## config.mk

```make
export PLATFORM = asap7
export DESIGN_NAME = tdm_mux4
export DESIGN_NICKNAME = d
export VERILOG_FILES = /design/src/rtl/tdm_mux4_pkg.sv /design/src/rtl/tdm_mux4_rr_arb4.sv /design/src/rtl/tdm_mux4.sv
export SDC_FILE = /design/constraint.sdc
export NUM_CORES = 1
export LEC_CHECK = 0
export ABC_CLOCK_PERIOD_IN_PS = 229
export BUFFER_PORTS_ARGS = -buffer_cell BUFx2_ASAP7_75t_R
export CAP_MARGIN = 0
export CORE_MARGIN = 1
export CORE_UTILIZATION = 41
export CORNER = TC
export CTS_CLUSTER_DIAMETER = 40
export DETAILED_ROUTE_END_ITERATION = 10
export GPL_TIMING_DRIVEN = 0
export PLACE_DENSITY = 0.76
export SLEW_MARGIN = 40
export SYNTH_ARGS = -nofsm -noshare
export SYNTH_HDL_FRONTEND = slang
export SYNTH_SLANG_ARGS = --single-unit
```

## constraint.sdc

```tcl
# times in ps, capacitances in fF
create_clock -name clk -period 229 [get_ports clk]
set_input_delay 34.35 -clock clk [delete_from_list [all_inputs] [get_ports clk]]
set_output_delay 34.35 -clock clk [all_outputs]
set_load 5 [all_outputs]
```

## src/rtl/tdm_mux4_pkg.sv

```systemverilog
// Shared constants, FSM encoding and pointer helper for the tdm_mux4 4-to-1 TDM multiplexer.
package tdm_mux4_pkg;

    localparam int NCH   = 4;
    localparam int SEL_W = 2;

    typedef enum logic {
        EMPTY = 1'b0,
        FULL  = 1'b1
    } state_t;

    // Round-robin pointer moves one past the last grant; 2-bit arithmetic wraps 3 -> 0.
    function automatic logic [SEL_W-1:0] next_ptr(input logic [SEL_W-1:0] idx);
        return idx + 2'd1;
    endfunction

endpackage

```

## src/rtl/tdm_mux4_rr_arb4.sv

```systemverilog
// Combinational 4-way round-robin arbiter: the first requester at or after ptr (mod 4) wins.
module rr_arb4
    import tdm_mux4_pkg::*;
(
    input  logic [NCH-1:0]   req,
    input  logic [SEL_W-1:0] ptr,
    output logic [NCH-1:0]   grant,
    output logic [SEL_W-1:0] gnt_idx,
    output logic             any
);

    logic [SEL_W-1:0] w_idx;

    always_comb begin
        grant   = '0;
        gnt_idx = '0;
        any     = 1'b0;
        w_idx   = '0;
        for (int k = 0; k < NCH; k++) begin
            w_idx = ptr + 2'(k);
            if (!any && req[w_idx]) begin
                grant[w_idx] = 1'b1;
                gnt_idx      = w_idx;
                any          = 1'b1;
            end
        end
    end

endmodule

```

## src/rtl/tdm_mux4.sv

```systemverilog
// Registered 4-to-1 TDM multiplexer with round-robin arbitration and a 2-bit channel tag.
// Optional per-channel saturating grant counters are enabled by defining TDM_MUX4_STATS_EN.
module tdm_mux4
    import tdm_mux4_pkg::*;
#(
    parameter int WIDTH = 8
`ifdef TDM_MUX4_STATS_EN
    ,
    parameter int CNT_W = 16
`endif
)
(
    input  logic                 clk,
    input  logic                 rst,
    input  logic [NCH-1:0]       in_valid,
    input  logic [NCH*WIDTH-1:0] in_data,
    output logic [NCH-1:0]       in_ready,
    output logic                 out_valid,
    output logic [WIDTH-1:0]     out_data,
    output logic [SEL_W-1:0]     out_sel,
    output logic                 dbg_state,
    input  logic                 out_ready
`ifdef TDM_MUX4_STATS_EN
    ,
    output logic [NCH*CNT_W-1:0] stat_cnt
`endif
);

    // Handshake: a beat moves on a channel in any cycle where valid and ready are both high;
    // in_ready never depends on in_data, and out_valid stays asserted until out_ready takes it.

    state_t           r_state;
    state_t           w_next_state;
    logic [SEL_W-1:0] r_ptr;
    logic [WIDTH-1:0] r_data;
    logic [SEL_W-1:0] r_sel;

    logic             w_load;
    logic [NCH-1:0]   w_grant;
    logic [SEL_W-1:0] w_gnt_idx;
    logic             w_any;

    rr_arb4 u_arb (
        .req     (in_valid),
        .ptr     (r_ptr),
        .grant   (w_grant),
        .gnt_idx (w_gnt_idx),
        .any     (w_any)
    );

    // Drain and refill may happen in the same cycle, giving one beat per cycle.
    assign w_load = (r_state == EMPTY) | (out_ready & out_valid);

    always_ff @(posedge clk) begin
        if (rst) begin
            r_state <= EMPTY;
        end else begin
            r_state <= w_next_state;
        end
    end

    always_comb begin
        w_next_state = r_state;
        if (w_load) begin
            w_next_state = w_any ? FULL : EMPTY;
        end
    end

    always_comb begin
        out_valid = (r_state == FULL);
        in_ready  = rst ? '0 : (w_grant & {NCH{w_load}});
        dbg_state = r_state;
    end

    always_ff @(posedge clk) begin
        if (rst) begin
            r_data <= '0;
            r_sel  <= '0;
            r_ptr  <= '0;
        end else if (w_load && w_any) begin
            r_data <= in_data[int'(w_gnt_idx)*WIDTH +: WIDTH];
            r_sel  <= w_gnt_idx;
            r_ptr  <= next_ptr(w_gnt_idx);
        end
    end

    assign out_data = r_data;
    assign out_sel  = r_sel;

`ifdef TDM_MUX4_STATS_EN
    logic [CNT_W-1:0] r_cnt [NCH];

    always_ff @(posedge clk) begin
        for (int i = 0; i < NCH; i++) begin
            if (rst) begin
                r_cnt[i] <= '0;
            end else if (in_valid[i] && in_ready[i] && (r_cnt[i] != {CNT_W{1'b1}})) begin
                r_cnt[i] <= r_cnt[i] + 1'b1;
            end
        end
    end

    for (genvar g = 0; g < NCH; g++) begin : g_stat
        assign stat_cnt[g*CNT_W +: CNT_W] = r_cnt[g];
    end
`endif

endmodule

```

## asap7_excerpts/config.mk

```make
# Excerpt of asap7/config.mk
# A value set with ?= is a default, which the design's own settings replace.
export DONT_USE_CELLS          = *x1p*_ASAP7* *xp*_ASAP7*
export DONT_USE_CELLS          += SDF* ICG*
export MIN_ROUTING_LAYER       ?= M2
export MIN_CLK_ROUTING_LAYER   ?= M4
export MAX_ROUTING_LAYER       ?= M7
```

## asap7_excerpts/tech.lef

```lef
# Excerpt of asap7/lef/asap7_tech_1x_201209.lef
LAYER M1
  TYPE ROUTING ;
  DIRECTION VERTICAL ;
  PITCH 0.036 ;
  WIDTH 0.018 ;
END M1
LAYER M2
  TYPE ROUTING ;
  DIRECTION HORIZONTAL ;
  WIDTH 0.018 ;
  PITCH 0.045 0.036 ;
END M2
LAYER M3
  TYPE ROUTING ;
  DIRECTION VERTICAL ;
  PITCH 0.036 ;
  WIDTH 0.018 ;
END M3
LAYER M4
  TYPE ROUTING ;
  DIRECTION HORIZONTAL ;
  PITCH 0.048 ;
  WIDTH 0.024 ;
END M4
LAYER M5
  TYPE ROUTING ;
  DIRECTION VERTICAL ;
  PITCH 0.048 ;
  WIDTH 0.024 ;
END M5
LAYER M6
  TYPE ROUTING ;
  DIRECTION HORIZONTAL ;
  PITCH 0.064 ;
  WIDTH 0.032 ;
END M6
LAYER M7
  TYPE ROUTING ;
  DIRECTION VERTICAL ;
  PITCH 0.064 ;
  WIDTH 0.032 ;
  TYPE ROUTING ;
  DIRECTION VERTICAL ;
END M7
# Excerpt of asap7/lef/asap7sc7p5t_28_R_1x_220121a.lef
SITE asap7sc7p5t
  CLASS CORE ;
  SIZE 0.054 BY 0.270 ;
END asap7sc7p5t
```

## asap7_excerpts/setRC.tcl

```tcl
# Excerpt of asap7/setRC.tcl
# Resistance in kohm and capacitance in fF, per um of wire. Final timing uses extracted values instead.
set_layer_rc -layer M2 -resistance 4.62311E-02 -capacitance 1.84542E-01
set_layer_rc -layer M3 -resistance 3.63251E-02 -capacitance 1.53955E-01
set_layer_rc -layer M4 -resistance 2.03083E-02 -capacitance 1.89434E-01
set_layer_rc -layer M5 -resistance 1.93005E-02 -capacitance 1.71593E-01
set_layer_rc -layer M6 -resistance 1.18619E-02 -capacitance 1.76146E-01
set_layer_rc -layer M7 -resistance 1.25311E-02 -capacitance 1.47030E-01
set_wire_rc -signal -resistance 3.23151E-02 -capacitance 1.73323E-01
set_wire_rc -clock -resistance 5.13971E-02 -capacitance 1.44549E-01
```

## asap7_excerpts/cells.lib

```liberty
/* Excerpt of the cell library that the flow read, with its values unchanged. Cells: for some kinds
   of gate, the type with the most instances after synthesis of run 1. It also covers part of the
   worst setup path after synthesis of run 1. Delay tables are given for some arcs of that path, cut
   to the rows and columns near its slews and loads. Where several tables fit an arc's edges, the
   slowest sets its delay; tables that set no delay on this path are left out. Further tables are
   examples, with their first few index points only. Units and nominal conditions, the same in each
   file, are given once. Everything else is left out. */
/* asap7/lib/NLDM/asap7sc7p5t_INVBUF_RVT_TT_nldm_220122.lib.gz */
library (asap7sc7p5t_INVBUF_RVT_TT_nldm_211120) {
  delay_model : table_lookup;
  capacitive_load_unit (1,ff);
  leakage_power_unit : "1pW";
  time_unit : "1ps";
  voltage_unit : "1V";
  nom_temperature : 25;
  nom_voltage : 0.7;
  operating_conditions (PVT_0P7V_25C) {
    process : 1;
    temperature : 25;
    voltage : 0.7;
  }
  lu_table_template (delay_template_7x7_x1) {
    variable_1 : input_net_transition;
    variable_2 : total_output_net_capacitance;
  }
  cell (BUFx3_ASAP7_75t_R) {
    area : 0.08748;
    pin (Y) {
      direction : output;
      function : "A";
      timing () {
        related_pin : "A";
        timing_sense : positive_unate;
        timing_type : combinational;
        cell_rise (delay_template_7x7_x1) {
          index_1 ("5, 10, 20");
          index_2 ("5.76, 11.52");
          values ( \
            "21.9643, 29.8402", \
            "23.7218, 31.6066", \
            "26.961, 34.7612" \
          );
        }
      }
    }
    pin (A) {
      direction : input;
      capacitance : 0.62959;
    }
  }
  cell (INVx1_ASAP7_75t_R) {
    area : 0.04374;
    leakage_power () {
      value : 51.1588;
    }
    pin (Y) {
      direction : output;
      function : "!A";
    }
    pin (A) {
      direction : input;
      capacitance : 0.619928;
    }
  }
}
/* asap7/lib/NLDM/asap7sc7p5t_OA_RVT_TT_nldm_211120.lib.gz */
library (asap7sc7p5t_OA_RVT_TT_nldm_211120) {
  lu_table_template (delay_template_7x7_x1) {
    variable_1 : input_net_transition;
    variable_2 : total_output_net_capacitance;
  }
  cell (OA22x2_ASAP7_75t_R) {
    area : 0.1458;
    pin (Y) {
      direction : output;
      function : "(A1 * B1) + (A1 * B2) + (A2 * B1) + (A2 * B2)";
      timing () {
        related_pin : "B1";
        timing_sense : positive_unate;
        timing_type : combinational;
        when : "(A1 * !A2 * !B2)";
        cell_rise (delay_template_7x7_x1) {
          index_1 ("10, 20");
          index_2 ("1.44, 2.88");
          values ( \
            "23.6487, 27.34", \
            "26.0565, 29.7391" \
          );
        }
      }
    }
    pin (A1) {
      direction : input;
      capacitance : 0.547235;
    }
    pin (A2) {
      direction : input;
      capacitance : 0.585863;
    }
    pin (B1) {
      direction : input;
      capacitance : 0.500152;
    }
    pin (B2) {
      direction : input;
      capacitance : 0.554659;
    }
  }
}
/* asap7/lib/NLDM/asap7sc7p5t_SEQ_RVT_TT_nldm_220123.lib */
library (asap7sc7p5t_SEQ_RVT_TT_nldm_220123) {
  lu_table_template (delay_template_7x7) {
    variable_1 : input_net_transition;
    variable_2 : total_output_net_capacitance;
  }
  power_lut_template (passive_power_template_7x1) {
    variable_1 : input_transition_time;
  }
  cell (DFFHQNx1_ASAP7_75t_R) {
    area : 0.2916;
    leakage_power () {
      value : 229.737;
    }
    pin (QN) {
      direction : output;
      function : "IQN";
      timing () {
        related_pin : "CLK";
        timing_sense : non_unate;
        timing_type : rising_edge;
        cell_fall (delay_template_7x7) {
          index_1 ("5, 10");
          index_2 ("2.88, 5.76");
          values ( \
            "58.9449, 71.3712", \
            "60.6831, 73.1098" \
          );
        }
      }
    }
    pin (CLK) {
      direction : input;
      capacitance : 0.474736;
      internal_power () {
        when : "(!D * !QN)";
        fall_power (passive_power_template_7x1) {
          index_1 ("5, 10, 20");
          values ( \
            "0.573837, 0.570405, 0.564506" \
          );
        }
      }
    }
    pin (D) {
      direction : input;
      capacitance : 0.558822;
    }
    ff (IQN,IQNN) {
      clocked_on : "CLK";
      next_state : "!D";
    }
  }
}
/* asap7/lib/NLDM/asap7sc7p5t_SIMPLE_RVT_TT_nldm_211120.lib.gz */
library (asap7sc7p5t_SIMPLE_RVT_TT_nldm_211120) {
  lu_table_template (delay_template_7x7_x1) {
    variable_1 : input_net_transition;
    variable_2 : total_output_net_capacitance;
  }
  cell (AND3x1_ASAP7_75t_R) {
    area : 0.08748;
    leakage_power () {
      value : 100.76;
    }
    pin (Y) {
      direction : output;
      function : "(A * B * C)";
      timing () {
        related_pin : "A";
        timing_sense : positive_unate;
        timing_type : combinational;
        cell_rise (delay_template_7x7_x1) {
          index_1 ("20, 40, 80");
          index_2 ("1.44, 2.88, 5.76");
          values ( \
            "29.7847, 36.242, 48.0587", \
            "34.7693, 41.3084, 53.1461", \
            "41.366, 47.9587, 60.032" \
          );
        }
      }
    }
    pin (A) {
      direction : input;
      capacitance : 0.589755;
    }
    pin (B) {
      direction : input;
      capacitance : 0.553015;
    }
    pin (C) {
      direction : input;
      capacitance : 0.55229;
    }
  }
}
```

Yosys cells after proc, flatten, opt, wreduce, memory -nomap -nowiden
Cells that the tools add are included.
{"block": "word_totals", "reg_bits": 13, "out_inout_bits": 16, "word_cells": 65}
{"block": "classes", "n_addsub": 4, "n_lt_le_gt_ge": 8, "n_shift": 1, "mux": 30, "n_bitwise": 7, "reduce_logical": 11}
{"cell": "$shiftx 32x6->8", "n": 1}
{"cell": "$mux 4", "n": 5}
{"cell": "$mux 1", "n": 13}
{"cell": "$lt 2x3->1 const B", "n": 4}
{"cell": "$or 4x4->4", "n": 3}
{"cell": "$bmux 1 s2", "n": 4}
{"cell": "$demux 1 s2", "n": 4}
{"cell": "$ge 2x1->1 const B", "n": 4}
{"cell": "$logic_and 1x1->1", "n": 8}
{"cell": "$mux 2", "n": 4}
{"cell": "$add 2x1->2 const B", "n": 2}
{"cell": "$add 2x2->2 const B", "n": 2}
{"cell": "$and 4x4->4", "n": 1}
{"cell": "$logic_not 1->1", "n": 3}
{"cell": "$and 1x1->1", "n": 1}
{"cell": "$not 1->1", "n": 1}
{"cell": "$or 1x1->1", "n": 1}

Longest topological paths before layout
Gate-level depths: netlist of run 1.
{"block": "depth", "depth_word": 14, "mapped_depth": 7}

Cells and area by module
From an unflattened synthesis of run 1, not the netlist that was laid out.
{"block": "hier_totals", "hier_cells": 135, "hier_area_um2": 17.817}
{"module": "tdm_mux4", "n_inst": 1, "cells_each": 102, "area_per_inst_um2": 14.113, "seq_area_each_um2": 3.791}
{"module": "rr_arb4", "n_inst": 1, "cells_each": 33, "area_per_inst_um2": 3.703, "seq_area_each_um2": 0.000}

Least setup slack after synthesis of run 1
No wires, ideal clock.
{"block": "synth_timing", "path_kind": "reg2out", "startpoint": "reg r_ptr[0]", "endpoint": "out in_ready[1]", "t_arrival_ps": 214.7, "required_time_ps": 194.6, "setup_slack_ps": -20.1, "path_stages_with_launch": 6, "n_path_buf": 1, "path_cell_list": "DFFHQNx1 NAND2x1 OA211x2 OA22x2 BUFx3 AND3x1"}
{"block": "synth_via", "elab_chain_cells": 14, "elab_cells_between_ends": 49}
{"element": "start, declared", "line": "tdm_mux4.sv:34", "rtl": "logic [SEL_W-1:0] r_ptr;"}
{"element": "start signal, assigned", "line": "tdm_mux4.sv:83", "rtl": "r_ptr <= next_ptr(w_gnt_idx);"}
{"element": "branches (longest 11 deep; another with $lt 2x3->1)"}
{"element": "$mux 4 (*)", "line": "tdm_mux4_rr_arb4.sv:21", "rtl": "if (!any && req[w_idx]) begin"}
{"element": "$and 4x4->4 (*)", "line": "tdm_mux4.sv:71", "rtl": "in_ready = rst ? '0 : (w_grant & {NCH{w_load}});"}
{"element": "$mux 4 (*)", "line": "tdm_mux4.sv:71"}
{"element": "end, declared", "line": "tdm_mux4.sv:17", "rtl": "output logic [NCH-1:0] in_ready,"}
Every way passes the cells marked *. The select of a mux whose other input is x is not followed.

Final worst setup path of run 1
{"block": "layout_timing", "startpoint": "reg r_ptr[1]", "endpoint": "out in_ready[1]"}
Same word-level chain as after synthesis.

Cells and area after synthesis of run 1, for the excerpt's cell types
{"lib_cell": "INVx1", "n": 17, "total_area_um2": 0.744}
{"lib_cell": "DFFHQNx1", "n": 13, "total_area_um2": 3.791}
{"lib_cell": "AND3x1", "n": 12, "total_area_um2": 1.050}
{"lib_cell": "OA22x2", "n": 1, "total_area_um2": 0.146}
{"lib_cell": "BUFx3", "n": 1, "total_area_um2": 0.087}
{"lib_cell": "other types (20)", "n": 67, "total_area_um2": 7.319}
{"lib_cell": "all cells", "n": 111, "total_area_um2": 13.137}

Cell delays on the worst setup path before layout of run 1
No wires, ideal clock.
{"block": "synth_path_start", "path_kind": "reg2out", "launch_clock_arrival_ps": 0.0}
{"lib_cell": "DFFHQNx1", "pins": "CLK to QN", "edges": "rise to fall", "in_slew_ps": 0.0, "fanout": 4, "load_fF": 3.97, "cell_delay_ps": 61.9}
{"lib_cell": "NAND2x1", "pins": "A to Y", "edges": "fall to rise", "in_slew_ps": 41.8, "fanout": 2, "load_fF": 0.96, "cell_delay_ps": 23.1}
{"lib_cell": "OA211x2", "pins": "B to Y", "edges": "rise to rise", "in_slew_ps": 23.3, "fanout": 2, "load_fF": 1.48, "cell_delay_ps": 31.4}
{"lib_cell": "OA22x2", "pins": "B1 to Y", "edges": "rise to rise", "in_slew_ps": 14.7, "fanout": 3, "load_fF": 2.22, "cell_delay_ps": 26.8}
{"lib_cell": "BUFx3", "pins": "A to Y", "edges": "rise to rise", "in_slew_ps": 15.5, "fanout": 10, "load_fF": 6.16, "cell_delay_ps": 26.0}
{"lib_cell": "AND3x1", "pins": "A to Y", "edges": "rise to rise", "in_slew_ps": 22.2, "fanout": 1, "load_fF": 5.00, "cell_delay_ps": 45.5}
{"block": "synth_path_end", "t_arrival_ps": 214.7, "required_time_ps": 194.7, "setup_slack_ps": -20.1}

==> impl_metrics.toml, run 1 <==
[run_status]
status = "finished with violations"
failed_checks = "setup timing"

[sta]
min_period_over_period_pct = 132.5
grt_setup_unrepaired = "true"
fin_ws_ps = -74.40
slew_violations = 0
worst_slew_pin_slew_ps = 58.65
hold_viol_final = 0
fin_setup_tns_ps = -747.9
setup_viol = 15
fmax_ghz = 3.296
skew_ps = 2.739
maxSlewHeadroom_pct = 81.67
period_needed_ps = 303.4

[setup_path]
arrival_ps = 269
reg2reg_depth = 9
r2r_end = "out_data[6]"
cp.required_ps = 195
cp-start-kind = "flip-flop"
cp_cell_sequence = "INVx2, OA211x2, OA22x2, BUFx6f, AND3x4, BUFx6f"
cp_common_cell = "BUFx6f"
slowest_stage = "DFFHQNx1"
crit_type = "flip-flop to output pin"
cp_slowest_stage_delay_ps = 66
worstReg2RegStart = "r_ptr[1]"
crit_path_end_kind = "output pin"
r2r_slack_ps = -57
cp_max_fo = 5

[place]
dp_slack_ps = -37.92
portBuffers = 54
gp_congestion = 0.4581
dp_hpwl_um = 277.6

[synthesis]
yosys_register_bits = 13
syn-num-nets = 150
synth_top_area_share_pct = 28.86
synthArstFlopShare_pct = 0
synthTopCellsByArea = "DFFHQNx1, AO221x1, AND3x1"
synth_area_um2 = 13.14
synthCells = 111
yosys_warnings = 1
yosysSeqAreaShare_pct = 28.86
syn_avg_cell_area_um2 = 0.1184
ys_types = 25
synth-main-ff-cell = "DFFHQNx1"
synth.most_common_cell = "INVx1"
synth_common_cells = "INVx1, DFFHQNx1, AND3x1, AO21x1, AND2x2"
synth_top_area_cell = "DFFHQNx1"

[routing]
firstDrtPassIters = 4
num_vias = 1366
wirelength_um = 364
route.detailed.drc = 0
post_drt_wl_per_cell_um = 1.640
ant_nets = 0
viasPerCell = 6.153
drt_iter0_markers = 21

[power]
peakVddDrop_v = 0.008693
power.density_nw_per_um2 = 13080
leakagePower_nw = 18.88

[layout]
final_util_pct = 69.04
multi_input_area_um2 = 8.733
ff_latch_area_um2 = 3.791
diodes = 0
fin_nets = 222
syn2layout_area_growth_pct = 59.37
drive_gt1_share_pct = 60.99
n_fill_cell = 179

[grt]
grtUsageTotal_pct = 7.167
grt_overflow_total = 0
first_global_vias = 1405
grt_max_degree = 11
grt_pass1_wl_um = 546

[cts]
cts_root_buffer = "BUFx2"
clockBufferDepth = 2
worstSkewPairLatency_ps = 41
clk_pin_slew_ps = 25
cts_tree = "done"
cts_hold_buf = 0
cts_inserted_buffers = 3
htreeDepth = 1
cts_sinks = 13

[floorplan]
rows = 20
io_pins = 55
die_w_um = 7.660
dieArea_um2 = 58.68
start_util_pct = 43.32
core_um2 = 30.33
die_y_um = 7.660

[min_path]
hold-path-endpoint = "out_sel[0]"
holdPathStages = 2
hp-start = "rst"
hold_path.class = "primary input to flip-flop"

[run]
max-cap-violations = 0
## layer usage
metal  GRT usage [%]  share of wire [%]  routed length (um)
M2             12.49                 30                 111
M3             15.92                 53                 192
M4             1.837                7.1                  26
M5             4.545                9.6                  35
M6                 0                  0                   0
M7                 0                  0                   0
## cell usage in the layout (no fill, tap or decap), types with 2 or more instances in the layout
cell and count:
OA21x2 3, AND2x2 6, DFFHQNx1 13, BUFx2 57
OA211x2 6, AO22x2 7, AO221x1 8, BUFx3 9
BUFx6f 8, INVx1 17, AO21x1 10, AND3x4 2
OAI22x1 2, NAND2x1 2, NOR2x1 4, AND2x4 6
AND3x1 10, NAND2x2 2
## sequential cells by signal (all words and copies together) (netlist names)
signal / cells
dbg_state: 1
out_data: 8
out_sel: 2
r_ptr: 2
## final cells by class
class | count | area share [%]
multi-input cells | 75 | 41.71
repair buffers | 66 | 26.60
flip-flops and latches | 13 | 18.11
well taps | 40 | 5.571
inverters | 19 | 4.178
plain buffers | 5 | 2.437
clock buffers | 4 | 1.393
## metrics by stage
stage / cells / hold slack [ps] / total power [mW] / instance area [um2]
6_report: 222 / 8.515 / 0.2738 / 20.94
4_1_cts: 215 / 9.184 / 0.2561 / 19.87
3_3_place_gp: 205 / 56.04 / 0.2044 / 18.59
5_1_grt: 222 / 7.575 / 0.2813 / 20.94
3_5_place_dp: 205 / 57.25 / 0.2054 / 18.59
2_1_floorplan: 111 / 31.51 / 0.1745 / 13.49
## logic make-up after synthesis
group                  count (synthesis)  share of synthesized area [%]
AOI/OAI and AO/OA                     40                          36.51
and+or+nand+nor                       34                          24.53
buffers and inverters                 24                          10.10
DFF                                   13                          28.86
## where the power goes
part	total (mW)	internal, mW	switching, mW
sequential	0.0861	0.0812	0.00485
clock	0.0400	0.0178	0.0223
combinational	0.148	0.0789	0.0688
## worst max-delay path by stage
stage              from     endpoint  slack, ps
5_1_grt        r_ptr[1]  in_ready[3]        -79
4_1_cts        r_ptr[0]  in_ready[1]        -74
6_report       r_ptr[1]  in_ready[1]        -74
3_5_place_dp   r_ptr[0]  in_ready[3]        -38
2_1_floorplan  r_ptr[0]  out_data[7]        -15
3_3_place_gp   r_ptr[0]  in_ready[3]        -37
## worst max-delay path: cells and delay by family (launching register included)
kind            cells  cell delay (ps)
compound gates      2               77
flops               1               66
buf+inv             3               59
simple gates        1               23
## what timing repair did
item / CTS / global route
pin swaps: 4 / 11
endpoints found under the setup margin: 15 / 15
resized for setup: 14 / 14
gates cloned: 0 / 1
setup buffers: 6 / 7
(Power assumes the default switching activity.)
==> inputs of run 2 (changes only) <==
GPL_TIMING_DRIVEN = 1   (was 0)
==> impl_metrics.toml, run 2 (synthesized netlist as in run 1, its figures left out) <==
[place]
dp_hpwl_um = 295.8
dp_slack_ps = -30.32
gp_congestion = 0.4797
dpl_cell_area_um2 = 19.57
portBuffers = 54
dp_cells = 217

[min_path]
hold_path.class = "primary input to flip-flop"

[setup_path]
crit_type = "flip-flop to output pin"
worstReg2RegStart = "r_ptr[0]"
crit_family = "flip-flops"
r2r_end = "out_data[5]"
cp_slowest_stage_delay_ps = 71
cp-start-kind = "flip-flop"
crit_path_end_kind = "output pin"
startpoint = "r_ptr[0]"
crit_buf_inv = 2
cp_cell_sequence = "NAND2x1, OA211x2, OAI22x1, BUFx3, AND3x1, BUFx3"
crit_end = "in_ready[2]"
slowest_stage = "DFFHQNx1"
worst-path-stages = 6
cp_max_fo = 3
cp_common_cell = "BUFx3"
arrival_ps = 258
cp.required_ps = 195
reg2reg_depth = 8
r2r_slack_ps = -49

[sta]
skew_ps = 3.707
hold_slack_ps = 7.861
slew_violations = 0
setup_viol = 15
fin_ws_ps = -62.85
fmax_ghz = 3.426
fin_setup_tns_ps = -676.4
worst_slew_pin_slew_ps = 76.73
min_period_over_period_pct = 127.4
hold_viol_final = 0
grt_setup_unrepaired = "true"
maxSlewHeadroom_pct = 76.02
period_needed_ps = 291.8

[grt]
grt_overflow_total = 0
m4_usage_pct = 1.908
grtUsageTotal_pct = 7.530
first_global_vias = 1458
use_m2_pct = 12.18
busiest_layer = "M3"
grt_max_degree = 13
grt_pass1_wl_um = 572
m3_usage_pct = 16.67

[routing]
drt_iter0_markers = 19
ant_nets = 0
wl_m3_um = 183
wl_m4_um = 28
route.detailed.drc = 0
viasPerCell = 5.956
num_vias = 1364
post_drt_wl_per_cell_um = 1.620
wl_m2_um = 110
firstDrtPassIters = 3
wirelength_um = 371

[layout]
drive_gt1_share_pct = 61.38
mostFrequentLayoutCell = "BUFx2"
diodes = 0
final_cell_mix = "BUFx2, BUFx3, INVx1, DFFHQNx1"
fin_nets = 229
largest_reg_flops = 8
final_util_pct = 69.66
final_area_um2 = 21.13
n_fill_cell = 183
ff_latch_area_um2 = 3.791
multi_input_area_um2 = 8.515
final_cell_count_no_fill = 229
syn2layout_area_growth_pct = 60.82

[cts]
clk_pin_slew_ps = 26
cts_root_buffer = "BUFx2"
cts_tree = "done"
htreeDepth = 1
cts_inserted_buffers = 3
worstSkewPairLatency_ps = 43
cts_sinks = 13
clockBufferDepth = 2

[run]
max-cap-violations = 0

[floorplan]
core_um2 = 30.33
dieArea_um2 = 58.68
io_pins = 55
start_util_pct = 43.32
die_y_um = 7.660
rows = 20
die_w_um = 7.660

[run_status]
failed_checks = "setup timing"
status = "finished with violations"

[power]
peakVddDrop_v = 0.007120
fin_total_pwr_uw = 269.1
leakagePower_nw = 18.91
power.density_nw_per_um2 = 12740
run 2: timing repair:
action	4_1_cts	5_1_grt
hold buffers	0	0
endpoints found under the setup margin	15	15
pin swaps	12	6
endpoints found under the hold margin	0	0
gates cloned	0	1
setup buffers	8	3
resized for setup	18	5
run 2: power breakdown:
group	internal, mW	leakage [nW]	switching, mW
Combinational	0.0752	15.7	0.0681
Sequential	0.0813	2.94	0.00447
Clock	0.0177	0.273	0.0223
Total	0.174	18.9	0.0949
run 2: layout make-up:
| cell class | count | share of cell area (%) |
|---|---|---|
| Inverter | 19 | 4.210 |
| Clock buffer | 4 | 1.380 |
| Sequential cell | 13 | 17.94 |
| Timing Repair Buffer | 78 | 30.64 |
| Multi-Input combinational cell | 75 | 40.30 |
| Tap cell | 40 | 5.521 |
run 2: metal layers:
| layer | part of all wire [%] | vias to the layer above |
|---|---|---|
| M1 | - | 554 |
| M2 | 30 | 671 |
| M3 | 49 | 92 |
| M4 | 7.5 | 47 |
| M5 | 13 | 0 |
| M6 | 0 | 0 |
| M7 | 0 | - |
run 2: how the worst min path moves through the flow:
stage / from / slack [ps] / endpoint / cells past startpoint
finish: rst / 8 / out_sel[0] / 2
floorplan: rst / 32 / out_sel[0] / 1
CTS: rst / 7 / out_sel[0] / 2
global placement: rst / 56 / out_sel[0] / 2
detailed placement: rst / 57 / out_sel[0] / 2
global route: rst / 7 / out_sel[0] / 2
